===== src/rtl/pc_sequencer.sv =====
// Fetch/branch sequencer for the 8-bit core: walks each instruction through
// fetch, PC increment pairs, operand fetch and jump resolution.
module pc_sequencer (
  input  logic       sys_clk,
  input  logic       sys_rst,
  input  logic       run,
  input  logic       halt_req,
  input  logic [7:0] DBUS,
  input  logic       zf,
  input  logic       cf,
  output logic       MEM_RD,
  output logic       LDPC,
  output logic       LOAD,
  output logic [7:0] load_addr,
  output logic [7:0] IR,
  output logic       EXEC,
  output logic       busy,
  output logic       halted,
  output logic [3:0] state
);

  typedef enum logic [3:0] {
    S_IDLE   = 4'd0,
    S_FETCH  = 4'd1,
    S_LATCH  = 4'd2,
    S_INC1   = 4'd3,
    S_INC2   = 4'd4,
    S_DECODE = 4'd5,
    S_EXEC   = 4'd6,
    S_OFETCH = 4'd7,
    S_OLATCH = 4'd8,
    S_OINC1  = 4'd9,
    S_OINC2  = 4'd10,
    S_JUMP   = 4'd11,
    S_HALT   = 4'd12
  } state_t;

  localparam logic [3:0] OP_JMP = 4'hA;
  localparam logic [3:0] OP_JZ  = 4'hB;
  localparam logic [3:0] OP_JC  = 4'hC;
  localparam logic [3:0] OP_HLT = 4'hF;

  state_t     state_q, state_d;
  logic [7:0] ir_q, ir_d;
  logic [7:0] operand_q, operand_d;
  logic       mem_rd_q, mem_rd_d;
  logic       ldpc_q, ldpc_d;
  logic       load_q, load_d;
  logic       exec_q, exec_d;
  logic       busy_q, busy_d;
  logic       halted_q, halted_d;
  logic       taken_s;

  // Branch condition for the opcode held in IR, using the flags as seen at OLATCH.
  always_comb begin
    taken_s = 1'b0;
    case (ir_q[7:4])
      OP_JMP:  taken_s = 1'b1;
      OP_JZ:   taken_s = zf;
      OP_JC:   taken_s = cf;
      default: taken_s = 1'b0;
    endcase
  end

  // Next-state and datapath latch selection.
  always_comb begin
    state_d   = state_q;
    ir_d      = ir_q;
    operand_d = operand_q;
    case (state_q)
      S_IDLE: begin
        if (run) state_d = S_FETCH;
        else     state_d = S_IDLE;
      end
      S_FETCH: state_d = S_LATCH;
      S_LATCH: begin
        ir_d    = DBUS;
        state_d = S_INC1;
      end
      S_INC1:  state_d = S_INC2;
      S_INC2:  state_d = S_DECODE;
      S_DECODE: begin
        case (ir_q[7:4])
          OP_HLT:               state_d = S_HALT;
          OP_JMP, OP_JZ, OP_JC: state_d = S_OFETCH;
          default:              state_d = S_EXEC;
        endcase
      end
      S_OFETCH: state_d = S_OLATCH;
      S_OLATCH: begin
        operand_d = DBUS;
        if (taken_s) state_d = S_JUMP;
        else         state_d = S_OINC1;
      end
      S_OINC1: state_d = S_OINC2;
      // Instruction boundaries: the only places halt_req is honoured.
      S_EXEC, S_JUMP, S_OINC2: begin
        if (halt_req) state_d = S_IDLE;
        else          state_d = S_FETCH;
      end
      S_HALT: begin
        if (!run) state_d = S_HALT == S_HALT ? S_IDLE : S_IDLE;
        else      state_d = S_HALT;
      end
      default: state_d = S_IDLE;
    endcase
  end

  // Outputs are decoded from the next state so they register alongside it.
  always_comb begin
    mem_rd_d = (state_d == S_FETCH) || (state_d == S_OFETCH);
    ldpc_d   = (state_d == S_INC1)  || (state_d == S_INC2) ||
               (state_d == S_OINC1) || (state_d == S_OINC2);
    load_d   = (state_d == S_JUMP);
    exec_d   = (state_d == S_EXEC);
    busy_d   = (state_d != S_IDLE) && (state_d != S_HALT);
    halted_d = (state_d == S_HALT);
  end

  // State, instruction/operand registers and registered strobes.
  always_ff @(posedge sys_clk or negedge sys_rst) begin
    if (!sys_rst) begin
      state_q   <= S_IDLE;
      ir_q      <= 8'h00;
      operand_q <= 8'h00;
      mem_rd_q  <= 1'b0;
      ldpc_q    <= 1'b0;
      load_q    <= 1'b0;
      exec_q    <= 1'b0;
      busy_q    <= 1'b0;
      halted_q  <= 1'b0;
    end else begin
      state_q   <= state_d;
      ir_q      <= ir_d;
      operand_q <= operand_d;
      mem_rd_q  <= mem_rd_d;
      ldpc_q    <= ldpc_d;
      load_q    <= load_d;
      exec_q    <= exec_d;
      busy_q    <= busy_d;
      halted_q  <= halted_d;
    end
  end

  assign state     = state_q;
  assign IR        = ir_q;
  assign load_addr = operand_q;
  assign MEM_RD    = mem_rd_q;
  assign LDPC      = ldpc_q;
  assign LOAD      = load_q;
  assign EXEC      = exec_q;
  assign busy      = busy_q;
  assign halted    = halted_q;

endmodule


===== config.mk =====
export PLATFORM = ihp-sg13g2
export DESIGN_NAME = pc_sequencer
export DESIGN_NICKNAME = d
export VERILOG_FILES = /design/src/rtl/pc_sequencer.sv
export SDC_FILE = /design/constraint.sdc
export NUM_CORES = 1
export LEC_CHECK = 0
export ABC_AREA = 0
export BUFFER_PORTS_ARGS = -buffer_cell sg13g2_buf_2
export CAP_MARGIN = 25
export CORE_ASPECT_RATIO = 1.75
export CORE_MARGIN = 25
export CORE_UTILIZATION = 30
export CTS_BUF_LIST = sg13g2_buf_16
export CTS_CLUSTER_SIZE = 8
export DETAILED_ROUTE_END_ITERATION = 6
export GPL_ROUTABILITY_DRIVEN = 0
export HOLD_SLACK_MARGIN = 0.06
export MAX_ROUTING_LAYER = Metal4
export PLACE_DENSITY = 0.56
export SYNTH_ARGS = -nofsm -noshare
export SYNTH_HDL_FRONTEND = slang
export SYNTH_SLANG_ARGS = --single-unit
export TNS_END_PERCENT = 30

===== constraint.sdc =====
create_clock -name sys_clk -period 2.3 [get_ports sys_clk]
set_input_delay 0.23 -clock sys_clk [delete_from_list [all_inputs] [get_ports sys_clk]]
set_output_delay 0.23 -clock sys_clk [all_outputs]
set_load 0.01 [all_outputs]

# After elaboration in Yosys (flattened, before gate mapping)
# Index checks and enable logic that the tools add are counted.
[word_totals] regBits=26 output_inout_bits=26
[op_classes] n_eq_ne=26 mux=7 reduce_logical=9
[op_table] operator="4-bit equality test, second input constant" n=13
[op_table] operator="4-bit case mux with 11 select lines" n=1
[op_table] operator="4-bit by 3-bit equality test with 1-bit output, second input constant" n=7
[op_table] operator="4-bit by 2-bit equality test with 1-bit output, second input constant" n=3
[op_table] operator="4-bit by 1-bit equality test with 1-bit output, second input constant" n=2
[op_table] operator="4-bit case mux with 2 select lines" n=1
[op_table] operator="3-bit OR reduction" n=2
[op_table] operator="4-bit logical NOT" n=1
[op_table] operator="1-bit logical OR" n=4
[op_table] operator="4-bit two-way mux" n=1
[op_table] operator="4-bit inequality test, second input constant" n=1
[op_table] operator="4-bit nonzero test" n=1
[op_table] operator="1-bit case mux with 3 select lines" n=1
[op_table] operator="1-bit two-way mux" n=2
[op_table] operator="2-bit two-way mux" n=1
[op_table] operator="1-bit logical AND" n=1

# Depth between registers and ports, before layout
# Gate-level depths: netlist (run 1).
[logic_depth] depth_word=8 depth_mapped=6

# Worst setup path before layout (run 1)
# Ideal clock, no wire load.
[synth_path] kind="reg-to-reg" from="register state_q[3] (netlist: state[3])" to="register operand_q[0] (netlist: load_addr[0])" setup_time_ns=0.122 arrival_time_ns=0.856 setup_slack_ns=1.322 stages_incl_launch_ff=5 n_path_buf=1 period_less_slack_ns=0.978 path_cell_list="dfrbpq_1 -> buf_8 -> nand2_2 -> nor3_2 -> mux2_1"
[synth_between] elab_chain_cells=1
[synth_lines] element="start: declaration" line_no="43" text="state_t state_q, state_d;"
[synth_lines] element="start signal: assignment" line_no="133" text="state_q <= state_d;"
[synth_lines] element="4-bit equality test" line_no="70" text="case (state_q)"
[synth_lines] element="end signal: assignment" line_no="135" text="operand_q <= operand_d;"
[synth_lines] element="end: declaration" line_no="45" text="logic [7:0] operand_q, operand_d;"
# No other way between the ends.
# A chain may end at the register's enable or synchronous reset.

# Final worst setup path (run 1)
[layout_path] from="register state_q[3] (netlist: state[3])" to="register operand_q[2] (netlist: load_addr[2])"
# The elaborated chain is that of the path after synthesis.

==> results of run 1 <==
critical path, stage by stage (launching register included):
cell and delay, ns:
dfrbpq_1 0.24, buf_1 0.18, nand2_2 0.09, nor3_2 0.10, buf_1 0.25, mux2_1 0.22
path summary, 6_finish.rpt:
path                                      to  slack [ns]  depth (start not counted)
worst min register to register  load_addr[6]        0.31                          1
worst max-delay path            load_addr[2]        1.09                          5
min in group asynchronous       load_addr[4]        0.32                          1
max in group asynchronous           state[2]        1.45                          3
worst min-delay path            load_addr[0]        0.29                          2
worst max register to register  load_addr[2]        1.09                          5
flip-flops by register name, indices dropped and copies added (netlist names):
name       count
IR             8
load_addr      8
state          4
EXEC           1
LDPC           1
LOAD           1
MEM_RD         1
busy           1
halted         1
routing by layer:
layer / wire length [µm] / track usage (%) / vias to the layer above
Metal1: - / - / 483
Metal4: 71 / 0 / 0
Metal2: 2530 / 9.38 / 412
Metal3: 1960 / 5.66 / 21
Metal5: 0 / - / -
power groups by stage:
stage | logic, W | registers (W) | clock network (W)
after detailed placement | 0.000655 | 0.000967 | 0
final | 0.000646 | 0.000962 | 0.000448
after global routing | 0.000716 | 0.000983 | 0.000472
after global placement | 0.000645 | 0.000966 | 0
after CTS | 0.000655 | 0.000965 | 0.000455
after floorplan | 0.000388 | 0.00100 | 0
metrics by stage:
stage	setup WS, ns	power [W]	std cells
6_report	1.09	0.00206	154
4_1_cts	1.07	0.00208	154
2_1_floorplan	1.32	0.00139	102
5_1_grt	0.978	0.00217	154
3_3_place_gp	1.13	0.00161	147
3_5_place_dp	1.08	0.00162	147
cell type report:
| cell class | count | area, µm² |
|---|---|---|
| clock inverters | 2 | 10.9 |
| flip-flops and latches | 26 | 1270 |
| multi-input cells | 67 | 804 |
| inverters | 6 | 38.1 |
| fillers | 448 | 4230 |
| clock buffers | 5 | 227 |
| repair buffers | 48 | 419 |
cell families after synthesis:
family / after synthesis
muxes: 17
DFF: 26
buffers and inverters: 9
and+or+nand+nor: 34
AOI/OAI and AO/OA: 16
placed cells by master, fill, tap and decap left out, drive strengths merged, types with 2 or more instances in the layout:
cell    count
and2        3
nor2b       7
a21oi       4
dfrbpq     26
buf        53
and4        2
mux2       17
nor2        6
nor3        3
nand2       4
a21o        2
nand2b      3
a22oi       5
inv         8
o21ai       5
==> impl_metrics.env, run 1 <==
export IMPL_synth_common_cells="dfrbpq_1, mux2_1, nor2_1"
export IMPL_synthFlopType="dfrbpq_1"
export IMPL_cp_start_kind="flip-flop"
export IMPL_syn_cell_area_mm2=0.00218
export IMPL_io_pins=40
export IMPL_cts_hold_buf=0
export IMPL_drtAntennaViolNets=0
export IMPL_drt_initial_drc_count=69
export IMPL_root_buffer="buf_16"
export IMPL_crit_required_ns=2.32
export IMPL_netlist_area_leader_share_pct=58.5
export IMPL_clk_pin_slew_ns=0.02
export IMPL_rows=29
export IMPL_grt_max_degree=9
export IMPL_power_density_mw_per_mm2=742
export IMPL_design_area_mm2=0.00277
export IMPL_max_cap_violations=0
export IMPL_crit_type="flip-flop to flip-flop"
export IMPL_synth_area_leaders="dfrbpq_1, mux2_1, a22oi_1"
export IMPL_cts_buffers=5
export IMPL_p_leak_nw=279
export IMPL_status="finished, final reports clean"
export IMPL_start_util_pct=31.1
export IMPL_drv_fanout=0
export IMPL_synth_cell_types=26
export IMPL_syn_area_per_cell_um2=21.3
export IMPL_clock_sinks=26
export IMPL_htree_levels=2
export IMPL_areaGrowthSynthToFinish_pct=27.3
export IMPL_clk_latency_ns=0.14
export IMPL_startpoint="state[3]"
export IMPL_synthSimpleGateAreaFrac_pct=15.3
export IMPL_synth_compound_area_share_pct=7.41
export IMPL_drt_pass1_iter_count=4
export IMPL_fin_util_pct=39.6
export IMPL_drc_errors=0
export IMPL_synth_comb_area_leader="simple AND/OR/NAND/NOR gates"
export IMPL_ys_ff_latch=26
export IMPL_p_comb_share_pct=31.4
export IMPL_routed_wl_um=4560
export IMPL_ys_warn_count=1
export IMPL_grt_pass1_wl_um=6830
export IMPL_switchingPower_w=0.000524
export IMPL_grt_antenna_before_repair=0
export IMPL_max_freq_ghz=0.826
export IMPL_port_buffer_count=39
export IMPL_timing_rr_start="state[3]"
export IMPL_hold_viol=0
export IMPL_track_usage_pct=5.06
export IMPL_p_int_w=0.00153
export IMPL_cts_repair_resized=0
export IMPL_muxShareOfSynthArea_pct=14.2
export IMPL_die_area_mm2=0.0186
export IMPL_synth_xor_area_share_pct=0
export IMPL_synth_nets=116
export IMPL_end_kind="flip-flop"
export IMPL_arrival_ns=1.23
export IMPL_setup_viol=0
export IMPL_maxSlewHeadroom_pct=89.9
export IMPL_finalCritPeriodShare_pct=52.6
export IMPL_nWellTaps=0
export IMPL_p_sw_share_pct=25.5
export IMPL_worstHoldStart="DBUS[0]"
export IMPL_drive_gt1_share_pct=33.1
export IMPL_synth_top_cell_by_area="dfrbpq_1"
export IMPL_tightest_slew_ns=0.253
export IMPL_die_w_um=114
export IMPL_cts_tree="done"
export IMPL_place_area_mm2=0.00253
export IMPL_ir_drop_v=0.00432
export IMPL_finalSetupTns_ns=0
export IMPL_p_clk_share_pct=21.8
export IMPL_wl_per_cell_um=29.6
export IMPL_nets=168
export IMPL_grt_pass1_vias=1012
export IMPL_vias=916
export IMPL_core_area_mm2=0.00700
export IMPL_diodes=0
export IMPL_avgViaCountPerCell=5.95
export IMPL_die_h_um=163
export IMPL_syn_inst=102
export IMPL_rsz0062_at_grt="false"
export IMPL_period_needed_ns=1.21
export IMPL_p_seq_share_pct=46.8
export IMPL_path_max_fanout=8
export IMPL_cts_setup_buffers=0
export IMPL_min_path_type="primary input to flip-flop"
export IMPL_maxSlewViolCount=0
export IMPL_synth_most_common_cell="dfrbpq_1"
export IMPL_dp_hpwl_um=3720
export IMPL_gr_total_overflow=0
export IMPL_hold_slack_ns=0.294
export IMPL_skew_ns=0.00153
export IMPL_clock_path_buffers=2
export IMPL_ys_seq_area_share_pct=58.5
Note: power is estimated with default switching activity, not from simulation.
==> run 2, diff against run 1 <==
==> constraint.sdc (replaced) <==
create_clock -name sys_clk -period 1.2 [get_ports sys_clk]
set_input_delay 0.12 -clock sys_clk [delete_from_list [all_inputs] [get_ports sys_clk]]
set_output_delay 0.12 -clock sys_clk [all_outputs]
set_load 0.01 [all_outputs]
==> impl_metrics.env, run 2 (synthesis gave the netlist of run 1 again) <==
export IMPL_status="finished, final reports clean"
export IMPL_skew_ns=0.000880
export IMPL_clock_sinks=26
export IMPL_crit_buf_inv=2
export IMPL_htree_levels=2
export IMPL_design_area_mm2=0.00279
export IMPL_final_fill_count=453
export IMPL_max_cap_violations=0
export IMPL_nets=170
export IMPL_pre_cts_slack_ns=0.119
export IMPL_timing_rr_end="load_addr[2]"
export IMPL_die_w_um=114
export IMPL_period_needed_ns=1.08
export IMPL_rows=29
export IMPL_crit_end="load_addr[2]"
export IMPL_route_metal4_wl_um=52
export IMPL_worst_path_dominant_cell_family="buffers and inverters"
export IMPL_crit_required_ns=1.22
export IMPL_tightest_slew_ns=0.218
export IMPL_root_buffer="buf_16"
export IMPL_ir_drop_v=0.0302
export IMPL_place_area_mm2=0.00255
export IMPL_dp_hpwl_um=3840
export IMPL_grt_pass1_wl_um=6810
export IMPL_crit_path_max_incr_delay_ns=0.25
export IMPL_worstPathCellList="buf_1 > nand2_2 > nor3_2 > buf_2 > mux2_1"
export IMPL_gr_total_overflow=0
export IMPL_maxSlewHeadroom_pct=91.3
export IMPL_crit_type="flip-flop to flip-flop"
export IMPL_drtAntennaViolNets=0
export IMPL_clock_path_buffers=2
export IMPL_drive_gt1_share_pct=33.3
export IMPL_wl_per_cell_um=29.3
export IMPL_die_h_um=163
export IMPL_drc_errors=0
export IMPL_max_freq_ghz=0.928
export IMPL_final_cell_mix="buf_2, dfrbpq_1, mux2_1, buf_1, nor2_1"
export IMPL_reg2reg_slack_ns=0.12
export IMPL_port_buffer_count=39
export IMPL_hold_viol=0
export IMPL_cts_setup_buffers=0
export IMPL_rsz0062_at_grt="false"
export IMPL_vias=930
export IMPL_drv_fanout=0
export IMPL_routed_wl_um=4560
export IMPL_metal2Wirelength_um=2550
export IMPL_maxSlewViolCount=0
export IMPL_avgViaCountPerCell=5.96
export IMPL_cts_hold_buf=0
export IMPL_startpoint="state[3]"
export IMPL_cp_start_kind="flip-flop"
export IMPL_mostFrequentLayoutCell="buf_2"
export IMPL_clk_pin_slew_ns=0.02
export IMPL_cts_tree="done"
export IMPL_drt_initial_drc_count=51
export IMPL_timing_rr_start="state[3]"
export IMPL_core_area_mm2=0.00700
export IMPL_worstRegToRegCells=5
export IMPL_path_max_fanout=8
export IMPL_power_w=0.00396
export IMPL_grt_antenna_before_repair=0
export IMPL_clk_latency_ns=0.13
export IMPL_die_area_mm2=0.0186
export IMPL_setup_ws_ns=0.123
export IMPL_areaGrowthSynthToFinish_pct=28.1
export IMPL_grt_pass1_vias=973
export IMPL_cts_buffers=5
export IMPL_crit_path_top_delay_cell="dfrbpq_1"
export IMPL_diodes=0
export IMPL_p_leak_nw=277
export IMPL_finalCritPeriodShare_pct=89.8
export IMPL_grt_max_degree=9
export IMPL_power_density_mw_per_mm2=1420
export IMPL_cts_repair_resized=0
export IMPL_min_path_type="primary input to flip-flop"
export IMPL_arrival_ns=1.09
export IMPL_end_kind="flip-flop"
export IMPL_setup_viol=0
export IMPL_io_pins=40
export IMPL_metal3_wirelength_um=1960
export IMPL_drt_pass1_iter_count=4
export IMPL_track_usage_pct=4.92
export IMPL_start_util_pct=31.1
export IMPL_finalSetupTns_ns=0
export IMPL_nWellTaps=0
export IMPL_cp_depth=5
export IMPL_hold_slack_ns=0.182
==> run 2: cell types whose count changed in the layout (fill, tap and decap cells not counted), sizes merged <==
cell / before / now
buf: 53 / 55
==> run 2: worst min path at each step <==
stage,from,to,slack [ns],depth (start not counted)
finish,DBUS[7],load_addr[7],0.18,2
global route,DBUS[2],IR[2],0.18,2
CTS,DBUS[7],load_addr[7],0.18,2
detailed placement,IR[2],IR[2],0.31,1
global placement,IR[1],IR[1],0.31,1
floorplan,sys_rst,EXEC,0.22,0
==> run 2: where the power goes <==
| group | internal, W | switching [W] |
|---|---|---|
| combinational | 0.000638 | 0.000584 |
| sequential | 0.00170 | 0.000183 |
| clock | 0.000611 | 0.000246 |
| total | 0.00295 | 0.00101 |
==> run 2: final cells by class <==
class	instances	area (µm²)	share of cell area (%)
inverter	6	38.1	1.37
clock buffer	5	227	8.13
multi-input combinational	67	804	28.8
sequential	26	1270	45.7
clock inverter	2	10.9	0.390
timing repair buffer	50	435	15.6
==> run 2: worst reg2reg max path, delay by kind of cell, from the launching register on <==
| kind | cells | stage delay, ns |
|---|---|---|
| multiplexers | 1 | 0.19 |
| AND/OR/NAND/NOR | 2 | 0.18 |
| flip-flops | 1 | 0.25 |
| buffers and inverters | 2 | 0.35 |
==> run 2: per-stage QoR <==
step | instances | utilization, %
6_report | 156 | 39.8
5_1_grt | 156 | 39.8
4_1_cts | 156 | 39.8
3_5_place_dp | 149 | 36.5
3_3_place_gp | 149 | 36.5
2_1_floorplan | 102 | -
==> run 2: routing by layer <==
metal,up-vias,GRT usage (%),share of wire [%]
Metal4,0,0,1.1
Metal1,490,-,-
Metal3,13,5.52,43
Metal2,427,9.07,56
Metal5,-,-,0
